### config.mk
export PLATFORM = asap7
export DESIGN_NAME = ram_port_arbiter_flat
export DESIGN_NICKNAME = d
export VERILOG_FILES = /design/src/rtl/ram_port_arbiter_if.sv /design/src/rtl/ram_port_arbiter.sv /design/src/flat_wrapper.sv
export SDC_FILE = /design/constraint.sdc
export NUM_CORES = 1
export LEC_CHECK = 0
export BUFFER_PORTS_ARGS = -buffer_cell BUFx3_ASAP7_75t_R
export CAP_MARGIN = 20
export CORE_MARGIN = 0.5
export CORE_UTILIZATION = 40
export CORNER = TC
export CTS_BUF_LIST = BUFx4_ASAP7_75t_R BUFx8_ASAP7_75t_R
export CTS_CLUSTER_DIAMETER = 40
export CTS_CLUSTER_SIZE = 10
export DETAILED_ROUTE_END_ITERATION = 7
export GPL_TIMING_DRIVEN = 0
export PLACE_DENSITY_LB_ADDON = 0.15
export SLEW_MARGIN = 40
export SYNTH_ARGS = -nofsm -noshare
export SYNTH_HDL_FRONTEND = slang
export SYNTH_SLANG_ARGS = --single-unit
### constraint.sdc
# times in ps, capacitances in fF
create_clock -name i_clk -period 260 [get_ports i_clk]
set_input_delay 26 -clock i_clk [delete_from_list [all_inputs] [get_ports i_clk]]
set_output_delay 26 -clock i_clk [all_outputs]
set_load 1 [all_outputs]
### src/rtl/ram_port_arbiter_if.sv
// Requester-side command port for ram_port_arbiter: one command in flight,
// held until a single-cycle ack.
interface ram_port_arbiter_if #(
  parameter int AW = 6,
  parameter int DW = 16
);
  logic          req;
  logic          we;
  logic [AW-1:0] addr;
  logic [DW-1:0] wdata;
  logic          ack;
  logic [DW-1:0] rdata;

  modport master (output req, we, addr, wdata, input ack, rdata);
  modport slave  (input req, we, addr, wdata, output ack, rdata);
endinterface

### src/rtl/ram_port_arbiter.sv
// Two-requester round-robin arbiter in front of a single-port RAM
// (async read, sync write); one registered access per granted command.
//
// state   | meaning
// --------+----------------------------------------------------------
// S_IDLE  | no access in flight; grant on req, rr pointer breaks ties
// S_ACC_A | RAM access cycle for A's latched command; ack A at close
// S_ACC_B | RAM access cycle for B's latched command; ack B at close
module ram_port_arbiter #(
  parameter int AW = 6,
  parameter int DW = 16
) (
  input  logic              i_clk,
  input  logic              i_rst_n,
  ram_port_arbiter_if.slave i_a,
  ram_port_arbiter_if.slave i_b,
  output logic              o_ram_we,
  output logic [AW-1:0]     o_ram_addr,
  output logic [DW-1:0]     o_ram_di,
  input  logic [DW-1:0]     i_ram_do
);

  typedef enum logic [1:0] {S_IDLE, S_ACC_A, S_ACC_B} state_t;

  state_t        r_state;
  state_t        w_state_nxt;
  logic          w_grant_a;
  logic          w_grant_b;
  logic          r_rr_b;
  logic          r_cmd_we;
  logic [AW-1:0] r_cmd_addr;
  logic [DW-1:0] r_cmd_wdata;
  logic          r_a_ack;
  logic          r_b_ack;
  logic [DW-1:0] r_a_rdata;
  logic [DW-1:0] r_b_rdata;

  // Closing an access only looks at the other requester, so a requester
  // still holding req while it sees its ack cannot win twice in a row.
  always_comb begin
    w_grant_a = 1'b0;
    w_grant_b = 1'b0;
    case (r_state)
      S_IDLE: begin
        if (i_a.req && (!i_b.req || !r_rr_b)) w_grant_a = 1'b1;
        else if (i_b.req)                     w_grant_b = 1'b1;
      end
      S_ACC_A: w_grant_b = i_b.req;
      S_ACC_B: w_grant_a = i_a.req;
      default: ;
    endcase
    w_state_nxt = S_IDLE;
    if (w_grant_a)      w_state_nxt = S_ACC_A;
    else if (w_grant_b) w_state_nxt = S_ACC_B;
  end

  always_ff @(posedge i_clk or negedge i_rst_n) begin
    if (!i_rst_n) begin
      r_state     <= S_IDLE;
      r_rr_b      <= 1'b0;
      r_cmd_we    <= 1'b0;
      r_cmd_addr  <= '0;
      r_cmd_wdata <= '0;
      r_a_ack     <= 1'b0;
      r_b_ack     <= 1'b0;
      r_a_rdata   <= '0;
      r_b_rdata   <= '0;
    end else begin
      r_state <= w_state_nxt;
      r_a_ack <= 1'b0;
      r_b_ack <= 1'b0;
      if (r_state == S_ACC_A) begin
        r_a_ack <= 1'b1;
        r_rr_b  <= 1'b1;
        if (!r_cmd_we) r_a_rdata <= i_ram_do;
      end
      if (r_state == S_ACC_B) begin
        r_b_ack <= 1'b1;
        r_rr_b  <= 1'b0;
        if (!r_cmd_we) r_b_rdata <= i_ram_do;
      end
      if (w_grant_a) begin
        r_cmd_we    <= i_a.we;
        r_cmd_addr  <= i_a.addr;
        r_cmd_wdata <= i_a.wdata;
      end else if (w_grant_b) begin
        r_cmd_we    <= i_b.we;
        r_cmd_addr  <= i_b.addr;
        r_cmd_wdata <= i_b.wdata;
      end
    end
  end

  // Gated by state so reset kills an in-flight write without waiting for a clock.
  assign o_ram_we   = r_cmd_we & (r_state != S_IDLE);
  assign o_ram_addr = r_cmd_addr;
  assign o_ram_di   = r_cmd_wdata;

  assign i_a.ack   = r_a_ack;
  assign i_a.rdata = r_a_rdata;
  assign i_b.ack   = r_b_ack;
  assign i_b.rdata = r_b_rdata;

endmodule

### src/flat_wrapper.sv
// flat-port wrapper written by rule: the top's interface ports become plain ports
module ram_port_arbiter_flat 
#(
  parameter int AW = 6,
  parameter int DW = 16
)
  (i_clk, i_rst_n, o_ram_we, o_ram_addr, o_ram_di, i_ram_do, i_a_req, i_a_we, i_a_addr, i_a_wdata, i_a_ack, i_a_rdata, i_b_req, i_b_we, i_b_addr, i_b_wdata, i_b_ack, i_b_rdata);
  ram_port_arbiter_if #(.AW(AW), .DW(DW)) i_a_i ();
  ram_port_arbiter_if #(.AW(AW), .DW(DW)) i_b_i ();
  input  logic i_clk;
  input  logic i_rst_n;
  output logic o_ram_we;
  output logic [AW-1:0] o_ram_addr;
  output logic [DW-1:0] o_ram_di;
  input  logic [DW-1:0] i_ram_do;
  input wire logic [$bits(i_a_i.req)-1:0] i_a_req;
  input wire logic [$bits(i_a_i.we)-1:0] i_a_we;
  input wire logic [$bits(i_a_i.addr)-1:0] i_a_addr;
  input wire logic [$bits(i_a_i.wdata)-1:0] i_a_wdata;
  output wire logic [$bits(i_a_i.ack)-1:0] i_a_ack;
  output wire logic [$bits(i_a_i.rdata)-1:0] i_a_rdata;
  input wire logic [$bits(i_b_i.req)-1:0] i_b_req;
  input wire logic [$bits(i_b_i.we)-1:0] i_b_we;
  input wire logic [$bits(i_b_i.addr)-1:0] i_b_addr;
  input wire logic [$bits(i_b_i.wdata)-1:0] i_b_wdata;
  output wire logic [$bits(i_b_i.ack)-1:0] i_b_ack;
  output wire logic [$bits(i_b_i.rdata)-1:0] i_b_rdata;
  assign i_a_i.req = i_a_req;
  assign i_a_i.we = i_a_we;
  assign i_a_i.addr = i_a_addr;
  assign i_a_i.wdata = i_a_wdata;
  assign i_a_ack = i_a_i.ack;
  assign i_a_rdata = i_a_i.rdata;
  assign i_b_i.req = i_b_req;
  assign i_b_i.we = i_b_we;
  assign i_b_i.addr = i_b_addr;
  assign i_b_i.wdata = i_b_wdata;
  assign i_b_ack = i_b_i.ack;
  assign i_b_rdata = i_b_i.rdata;
  ram_port_arbiter #(.AW(AW), .DW(DW)) u_core (.i_clk(i_clk), .i_rst_n(i_rst_n), .i_a(i_a_i), .i_b(i_b_i), .o_ram_we(o_ram_we), .o_ram_addr(o_ram_addr), .o_ram_di(o_ram_di), .i_ram_do(i_ram_do));
endmodule
# == Yosys cells after proc, flatten, opt, wreduce, memory -nomap -nowiden ==
# Cells that the tools add are included.
# word_totals
out_inout_bits,57
word_cells,40
mem_count,0
mem_bits_rw,0
register_bits,60
latch_bits,0
inputBits,66
romBits,0
# op_classes
shift,0
n_div,0
n_eq_ne,2
add_sub_neg,0
bitwise_logic,2
n_mux,17
mul,0
n_lt_le_gt_ge,0
n_reduce_logical,10
# ops
cell,count
$mux 16,2
$mux 6,2
$mux 1,9
$reduce_bool 2->1,3
$mux 2,2
$pmux 1 s2,2
$reduce_and 2->1,2
$eq 2x1->1 const B,1
$eq 2x2->1 const B,1
$logic_not 1->1,2
$logic_not 2->1,1
$and 1x1->1,1
$logic_and 1x1->1,1
$logic_or 1x1->1,1
$not 1->1,1

# == Logic depth before layout (Yosys ltp) ==
# Gate-level depths: netlist of run 1.
# logic_depth
depth_word,7
mapped_depth,5
depth_no_buf,3

# == Worst setup path after synthesis of run 1 ==
# No wires, ideal clock.
# synth_timing
kind,register to register
startpoint,register u_core.r_state[1]
endpoint,"register u_core.r_cmd_wdata[10], in the netlist u_core.o_ram_di[10]"
setup_time_ps,21.2
slack_ps,42.4
period_less_slack_ps,217.6
required_ps,238.8
path_buffers,1
arrival_time_ps,196.4
stages_incl_launch_ff,5
path_cell_list,DFFASRHQNx1 -> NAND2x2 -> OA211x2 -> BUFx4f -> AO221x1
# synth_via
elab_chain_cells,3
elab_cells_between_ends,7
classes_between,2 x eq/ne; 3 x mux; 2 x reduce/logical
# synth_lines
item,line_no,text
start: declaration,ram_port_arbiter.sv:25,state_t r_state;
start signal: assignment,ram_port_arbiter.sv:69,r_state <= w_state_nxt;
$eq 2x2->1 / $logic_not 2->1 (equally long branches),ram_port_arbiter.sv:43,case (r_state)
$pmux 1 s2 (*),ram_port_arbiter.sv:43,
via u_core.w_grant_a,ram_port_arbiter.sv:27,logic w_grant_a;
$mux 16 / $reduce_bool 2->1 (equally long branches),--,
end signal: assignment,ram_port_arbiter.sv:85,r_cmd_wdata <= i_a.wdata;
end signal: assignment,ram_port_arbiter.sv:89,r_cmd_wdata <= i_b.wdata;
end: declaration,ram_port_arbiter.sv:32,logic [DW-1:0] r_cmd_wdata;
# The timed path passes the listed nets; every way through them passes the cells marked *.
# A chain may end at the register's enable or synchronous reset.

# == Worst setup path after layout of run 1 ==
# layout_timing
startpoint,register u_core.r_state[1]
endpoint,"register u_core.r_cmd_wdata[10], in the netlist u_core.o_ram_di[10]"
# layout_via
elab_chain_cells,3
elab_cells_between_ends,7
classes_between,2 x eq/ne; 3 x mux; 2 x reduce/logical
# layout_lines
item,line_no
"$eq 2x2->1, or another cell as far along",ram_port_arbiter.sv:43
$pmux 1 s2,ram_port_arbiter.sv:43
$mux 16 / $reduce_bool 2->1 (equally long branches),--
# Several ways; a longest one is shown, not always the timed one.

==> flow_summary.ini, run 1 <==
[synth]
synth_xor_area_share_pct = 0
synthSimpleGateAreaFrac_pct = 13.5
ys_top_cells_by_count = INVx1 (61), DFFASRHQNx1 (60), AND4x1 (32)
synth-seq-cells = 60
synth_fa_ha_area_share_pct = 0.330
syn_area_sq_um = 39.7
synthFlopType = DFFASRHQNx1
synth_area_leaders = DFFASRHQNx1 (57%), AND4x1 (8.2%), INVx1 (6.7%)
synth_comb_area_leader = compound AO/OA/AOI/OAI gates
yosys_warnings = 1
synth_cell_type_count = 24
yosysMostFrequentCell = INVx1
synth_compound_area_share_pct = 17.5
synth.top_cell.area_share_pct = 57.2
avgSynthCellArea_sq_um = 0.155
yosys.area.top_type = DFFASRHQNx1
syn_inst = 256
yosysSeqAreaShare_pct = 57.2
async_flop_share_pct = 100

[routing]
firstDrtPassIters = 4
num_vias = 3445
viasPerCell = 5.83
drt-total-wl_microns = 913
topRoutingLayerUsed = M5
wl_m4_microns = 102
wl_m2_microns = 332
ant_nets = 0
wl_m3_microns = 440
drcViolationCount = 0
drt_iter0_markers = 136
wl_per_cell_microns = 1.54

[worst_setup_path]
critical_path.max_fanout = 10
cp-end-kind = flop
critPathMaxStageDelay_ps = 72
critical_path_required_ps = 305
startpoint_type = flop
r2r.worst_path.cells = 6
startpoint = u_core.r_state[1]
cp.arrival_ps = 297
setup.worst_path.class = flop to flop
slowest_stage = DFFASRHQNx1
path_delay_family = buffers and inverters
crit_cells = 6
crit_top_cell = BUFx2
r2r_start = u_core.r_state[1]
cp_cell_sequence = BUFx3 -> AOI22x1 -> BUFx2 -> AND2x2 -> AO221x1 -> BUFx2
worst-path-buf-inv = 3

[timing]
tightest_slew_ps = 53.5
fin_hold_ws_ps = 3.98
rsz0062_at_grt = false
setup_slack_ps = 7.40
hold_viol = 0
layout_min_cycle_time_ps = 253
finalCritPeriodShare_pct = 97.2
finalSetupViolCount = 0
fin_skew_ps = 3.09
setup_tns_ps = 0
max_freq_mhz = 3960
drv_slew = 0
slew-limit-headroom_pct = 83.3

[cts]
clockBufferDepth = 2
cts-root-buf = BUFx4
clock_sinks = 60
cts_buffers = 9
tritoncts = built
htreeDepth = 3
path_clk_slew_ps = 21
clk_latency_ps = 60

[die]
placeableCoreArea_sq_um = 96.1
pin_count = 123
initial_core_util_pct = 41.4
rows = 36
fp.dieW_microns = 11.0
fp.dieH_microns = 11.0
die-area_sq_um = 120

[job]
cap_violations = 0

[hold_path]
hold_class = input port to flop
hold_start = i_a_wdata[5]
holdPathStages = 3

[final_layout]
syn2layout_area_growth_pct = 55.9
final_nets = 580
final_core_util_pct = 64.5
antenna_cells = 0
final_layout_size_suffix_gt1_share_pct = 49.9

[outcome]
status = finished clean

[power_and_ir_drop]
leakage_nw = 44.6
power.density_mw_per_mm2 = 18600
ir_drop_mv = 5.46

[global_routing]
grt-ovfl-total = 0
grt_pass1_vias = 3518
grt_pass1_wl_microns = 1520
grt_max_degree = 61
grt_util_all_layers_pct = 9.75

[placed_design]
dp_hpwl_microns = 650
port-buffer-count = 122
pre_cts_ws_ps = 27.0
gp_congestion = 0.537
cell usage in the layout, fill, tap and decap left out, types with 2 or more instances in the layout:
cell type,n
OA21x2,2
AOI21x1,2
BUFx6f,4
AO222x2,7
AND3x1,2
AND4x1,32
DFFASRHQNx1,60
INVx1,61
INVx3,3
AO221x2,6
BUFx4,11
BUFx3,128
TIEHIx1,60
BUFx2,70
AO21x1,30
BUFx4f,2
AND2x2,17
AO221x1,10
cell type report:
cell class	count	area (sq um)
fill	551	34.1
clock inverter	4	0.292
tap	72	2.10
clock buffer	12	1.30
tie	60	2.62
sequential	60	22.7
timing repair buffer	190	16.1
inverter	62	2.74
buffer	16	1.60
multi-input combinational	115	12.5
final timing paths:
kind	slack (ps)	endpoint
min in group asynchronous	4	u_core.o_ram_di[6]
max in group asynchronous	167	u_core.i_b.rdata[4]
hold / removal	4	u_core.o_ram_di[5]
setup reg to reg	7	u_core.o_ram_di[10]
setup / recovery	7	u_core.o_ram_di[10]
hold reg to reg	58	u_core.i_b.rdata[13]
cell families (layout without fill, tap and decap cells):
family	Yosys count	count (layout)
buffers and inverters	80	284
other	1	60
DFF	60	60
adders and majority gates	1	1
and+or+nand+nor	55	55
AOI/OAI and AO/OA	59	59
worst reg2reg max path, stage delays in order (launching register included):
cell	delay (ps)
DFFASRHQNx1	72
BUFx3	32
AOI22x1	27
BUFx2	41
AND2x2	29
AO221x1	19
BUFx2	18
per-layer routing:
layer	vias up	track usage, %
M1	1329	-
M2	1803	20.5
M3	247	19.4
M4	66	4.73
M5	0	3.17
M6	0	0
M7	-	0
sequential cells by signal (all words and copies together) (netlist names):
signal	cells
u_core.i_b.ack	1
u_core.i_a.ack	1
u_core.i_a.rdata	16
u_core.o_ram_di	16
u_core.o_ram_addr	6
u_core.r_rr_b	1
u_core.r_state	2
u_core.r_cmd_we	1
u_core.i_b.rdata	16
per-stage QoR:
stage          total power, mW  instance area, sq um  cells
5_1_grt                   1.20                  62.0    591
3_3_place_gp             0.921                  55.1    509
4_1_cts                   1.15                  61.2    587
6_report                  1.15                  62.0    591
3_5_place_dp             0.926                  55.1    509
2_1_floorplan            0.710                  42.3    315
repair_timing:
action	in CTS	in global routing
setup buffers	2	0
gates resized for setup	0	1
hold buffers	62	2
setup endpoints to repair	1	2
endpoints found under the hold margin	97	13
report_power, final:
part / switching, mW / internal (mW) / total (mW)
clock: 0.0995 / 0.0939 / 0.193
combinational: 0.224 / 0.298 / 0.522
sequential: 0.0363 / 0.400 / 0.437
No activity file was read; power rests on OpenSTA's default activity.
==> inputs of run 2 (changes only) <==
Settings changed: BUFFER_PORTS_ARGS -buffer_cell BUFx3_ASAP7_75t_R to -buffer_cell BUFx4_ASAP7_75t_R.
==> run 2 against run 1 <==
Effect of this change: the run now ends with hold timing unresolved; cell count decreased by 3.4%; critical path depth decreased by 2; worst setup slack improved by 0.55 ps; maximum frequency increased by 0.22%; flip-flop and latch count unchanged; power increased by 1.7%; combinational power increased by 3%; sequential power about the same; sequential share of layout area about the same; largest cell class unchanged.
==> flow_summary.ini, run 2 (same netlist as run 1, synthesis figures left out) <==
[outcome]
status = complete, but fails checks
violations = hold timing

[worst_setup_path]
cp-end-kind = output pin
r2r_start = u_core.r_state[1]
critical_path_required_ps = 234
r2r.worst_path.cells = 6
critical_path.max_fanout = 19
reg2reg_to = u_core.o_ram_di[11]
setup.worst_path.class = flop to output pin
r2r_slack_ps = 9
cp.arrival_ps = 226
startpoint_type = flop

[timing]
fin_skew_ps = 3.57
max_freq_mhz = 3970
drv_slew = 0
slew-limit-headroom_pct = 51.1
finalCritPeriodShare_pct = 96.9
rsz0062_at_grt = false
fin_hold_ws_ps = -2.08
setup_tns_ps = 0
hold_viol = 2
tightest_slew_ps = 157
layout_min_cycle_time_ps = 252
finalSetupViolCount = 0

[routing]
drt-total-wl_microns = 901
viasPerCell = 5.99
ant_nets = 0
drt_iter0_markers = 107
wl_per_cell_microns = 1.58
num_vias = 3418
firstDrtPassIters = 5
drcViolationCount = 0

[power_and_ir_drop]
power.density_mw_per_mm2 = 18900
ir_drop_mv = 5.73
leakage_nw = 44.7

[job]
cap_violations = 0

[cts]
htreeDepth = 3
clockBufferDepth = 2
tritoncts = built
path_clk_slew_ps = 20
cts_buffers = 9
clk_latency_ps = 60
clock_sinks = 60
cts-root-buf = BUFx4

[final_layout]
final_common_cell = BUFx4
syn2layout_area_growth_pct = 55.9
fill_cells = 534
antenna_cells = 0
final_core_util_pct = 64.5
final_layout_size_suffix_gt1_share_pct = 47.9
final_cell_mix = BUFx4 (132), INVx1 (61), DFFASRHQNx1 (60), TIEHIx1 (60), BUFx2 (51)
final_nets = 560

[die]
die-area_sq_um = 120
fp.dieH_microns = 11.0
rows = 36
initial_core_util_pct = 41.4
placeableCoreArea_sq_um = 96.1
fp.dieW_microns = 11.0
pin_count = 123

[global_routing]
grt_pass1_vias = 3363
grt_max_degree = 61
grt_util_all_layers_pct = 9.52
grt_pass1_wl_microns = 1480
grt-ovfl-total = 0

[hold_path]
hold_class = input port to asynchronous set/reset pin

[placed_design]
dp_hpwl_microns = 653
gp_congestion = 0.543
port-buffer-count = 122
-- run 2: changes by cell type in the layout (fill, tap and decap cells not counted), sizes merged --
cell | previous run | this run
BUF | 218 | 198
-- run 2: layout make-up --
cell class,count,area [sq um],area share [%]
Buffer,16,1.65,2.66
Clock buffer,12,1.37,2.21
Clock inverter,4,0.277,0.447
Inverter,62,2.74,4.43
Multi-Input combinational cell,115,12.5,20.1
Sequential cell,60,22.7,36.7
Tap cell,72,2.10,3.39
Tie cell,60,2.62,4.24
Timing Repair Buffer,170,16.0,25.8
-- run 2: what timing repair did --
item	in CTS	in global routing
hold endpoints to repair	83	6
resized for setup	0	4
pin swaps	0	0
hold buffers	40	6
setup endpoints to repair	1	10
setup buffers	2	0
-- run 2: metrics by stage --
step / instance area, sq um / setup slack (ps) / power, mW / cells
global route: 61.9 / 0.0389 / 1.22 / 571
detailed placement: 56.9 / 25.4 / 0.952 / 509
global placement: 56.9 / 28.4 / 0.948 / 509
finish: 61.9 / 7.95 / 1.17 / 571
CTS: 61.4 / 2.51 / 1.17 / 565
floorplan: 42.3 / 42.4 / 0.710 / 315
-- run 2: worst max path at each step --
stage / startpoint / endpoint / slack, ps / depth (start not counted)
after CTS: u_core.r_state[0] / o_ram_we / 3 / 4
after global routing: u_core.r_state[0] / o_ram_we / 0.04 / 4
after floorplan: u_core.r_state[1] / u_core.o_ram_di[10] / 42 / 4
after global placement: u_core.r_state[1] / u_core.r_cmd_we / 28 / 4
final: u_core.r_state[0] / o_ram_we / 8 / 4
after detailed placement: u_core.r_state[1] / u_core.r_cmd_we / 25 / 4
-- run 2: metal layers --
layer / track usage [%] / vias up / share of wire, % / routed length [microns]
M1: - / 1289 / - / -
M2: 20.4 / 1785 / 36 / 324
M3: 18.4 / 272 / 48 / 432
M4: 5.06 / 72 / 12 / 108
M5: 3.07 / 0 / 4.0 / 36
M6: 0 / 0 / 0 / 0
M7: 0 / - / 0 / 0
-- run 2: report_power, final --
group          leakage [nW]  internal, mW  switching [mW]
clock                  1.95        0.0997          0.0998
sequential             10.3         0.400          0.0354
combinational          32.5         0.319           0.218
total                  44.7         0.819           0.353
-- run 2: critical path, cell delays in order, from the launching register on --
cell	delay (ps)
DFFASRHQNx1	61
INVx1	14
BUFx5	35
OA21x2	29
BUFx4	26
==> inputs of run 3 (changes only) <==
Settings changed: CELL_PAD_IN_SITES_DETAIL_PLACEMENT from default to 0, CELL_PAD_IN_SITES_GLOBAL_PLACEMENT from default to 1, REMOVE_ABC_BUFFERS from default to 1.
Clock period 260 ps to 280 ps, I/O delays scaled along.
==> run 3 against run 2 <==
Effect of this change: the flow now finishes without violations; wire length rose by 3.4%; first-iteration DRC count rose by 0.93%; critical endpoint is now u_core.o_ram_di[15]; critical path type is now flop to flop; critical path depth did not move; worst hold slack improved by 3.4 ps; sequential share of layout area rose by 0.58 points.
==> flow_summary.ini, run 3 (same netlist as run 1, synthesis figures left out) <==
[timing]
drv_slew = 0
finalCritPeriodShare_pct = 93.9
layout_min_cycle_time_ps = 263
tightest_slew_ps = 156
max_freq_mhz = 3800
finalSetupViolCount = 0
rsz0062_at_grt = false
setup_slack_ps = 17.1
hold_viol = 0
fin_skew_ps = 3.62
fin_hold_ws_ps = 1.29
slew-limit-headroom_pct = 51.1

[die]
initial_core_util_pct = 41.4
fp.dieH_microns = 11.0
die-area_sq_um = 120
fp.dieW_microns = 11.0
placeableCoreArea_sq_um = 96.1
rows = 36
pin_count = 123

[routing]
wl_per_cell_microns = 1.67
drt_iter0_markers = 108
firstDrtPassIters = 4
wl_m4_microns = 111
num_vias = 3309
drt-total-wl_microns = 932
wl_m3_microns = 453
viasPerCell = 5.92
ant_nets = 0
drcViolationCount = 0
wl_m2_microns = 328

[cts]
tritoncts = built
cts-root-buf = BUFx4
clk_latency_ps = 60
path_clk_slew_ps = 21
clockBufferDepth = 2
clock_sinks = 60
htreeDepth = 3
cts_buffers = 9

[worst_setup_path]
cp.arrival_ps = 317
critPathMaxStageDelay_ps = 70
worst-path-buf-inv = 2
slowest_stage = OA211x2
setup.worst_path.class = flop to flop
path_delay_family = compound AO/OA/AOI/OAI gates
critical_path_required_ps = 334
critical_path.max_fanout = 23
cp-end-kind = flop
startpoint_type = flop
crit_top_cell = BUFx3
cp_cell_sequence = BUFx3 -> BUFx3 -> OA211x2 -> AO222x2

[placed_design]
dp_hpwl_microns = 606
dp_cells = 496
port-buffer-count = 122
pre_cts_ws_ps = -85.5
gp_congestion = 0.533

[power_and_ir_drop]
swShare_pct = 31.0
combPwrFrac_pct = 45.5
clkPwrFrac_pct = 16.0
pwr-share-seq_pct = 38.5
ir_drop_mv = 5.17
leakage_nw = 43.3
switchingPower_uw = 327
internal-power_uw = 728
power.density_mw_per_mm2 = 17300
p_total_mw = 1.05

[final_layout]
antenna_cells = 0
syn2layout_area_growth_pct = 53.5
final_nets = 548
final_layout_size_suffix_gt1_share_pct = 46.8
final_cells = 559
seq_area_sq_um = 22.7
multi_input_area_sq_um = 12.7
final_cell_mix = BUFx4 (132), INVx1 (60), DFFASRHQNx1 (60), TIEHIx1 (60), BUFx2 (42)
final_common_cell = BUFx4
fill_cells = 562
final_core_util_pct = 63.5

[global_routing]
grt-ovfl-total = 0
grt_pass1_wl_microns = 1520
grt_max_degree = 61
grt_pass1_vias = 3388
grt_util_all_layers_pct = 9.81

[hold_path]
hold_class = input port to asynchronous set/reset pin

[outcome]
status = finished clean

[job]
cap_violations = 0
-- run 3: cell count changes in the layout (fill, tap and decap cells not counted), sizes merged --
cell	change
BUF	-14
AOI22	+1
INV	+1
-- run 3: path summary, 6_finish.rpt --
kind	start	to	slack (ps)	cells after the start
worst min-delay path	i_rst_n	u_core.i_b.rdata[0]	1	2
worst max-delay path	u_core.r_state[0]	u_core.o_ram_di[15]	17	4
worst max register to register	u_core.r_state[0]	u_core.o_ram_di[15]	17	4
min in group i_clk	i_a_wdata[15]	u_core.o_ram_di[15]	3	2
max in group asynchronous	i_rst_n	u_core.o_ram_addr[5]	233	2
worst min register to register	u_core.i_a.rdata[0]	u_core.i_a.rdata[0]	57	1
-- run 3: power by group through the flow --
stage          Combinational [mW]  Sequential, mW  Clock, mW
3_3_place_gp                0.432           0.430          0
3_5_place_dp                0.458           0.418          0
2_1_floorplan               0.217           0.422          0
5_1_grt                     0.504           0.411      0.179
6_report                    0.479           0.406      0.169
4_1_cts                     0.477           0.407      0.170
-- run 3: through the flow --
step | cell area, sq um | setup TNS, ps
4_1_cts | 59.6 | 0
3_5_place_dp | 55.8 | -3100
5_1_grt | 61.0 | 0
6_report | 61.0 | 0
2_1_floorplan | 40.6 | -402
3_3_place_gp | 55.1 | -3356
-- run 3: worst reg2reg max path, stage by stage (launching register included) --
cell,delay [ps]
DFFASRHQNx1,69
BUFx3,32
BUFx3,30
OA211x2,71
AO222x2,56
-- run 3: layout make-up --
class,instances,area share [%]
tap,72,3.44
inverter,62,4.52
tie,60,4.30
timing repair buffer,173,27.3
clock inverter,5,0.550
sequential,60,37.3
multi-input combinational,116,20.8
clock buffer,11,1.84
-- run 3: what timing repair did --
action                                  4_1_cts  5_1_grt
cloned                                        1        0
hold buffers                                 25       17
endpoints found under the hold margin        65       13
endpoints found under the setup margin       58        9
resized for setup                             3        0
setup buffers                                 3        1
pin swaps                                     1        0
-- run 3: metal layers --
metal / vias up / GRT usage (%) / share of wire (%)
M7: - / 0 / 0
M6: 0 / 0 / 0
M5: 0 / 3.17 / 4.1
M4: 62 / 5.33 / 12
M3: 236 / 19.4 / 49
M2: 1743 / 20.3 / 35
M1: 1268 / - / -
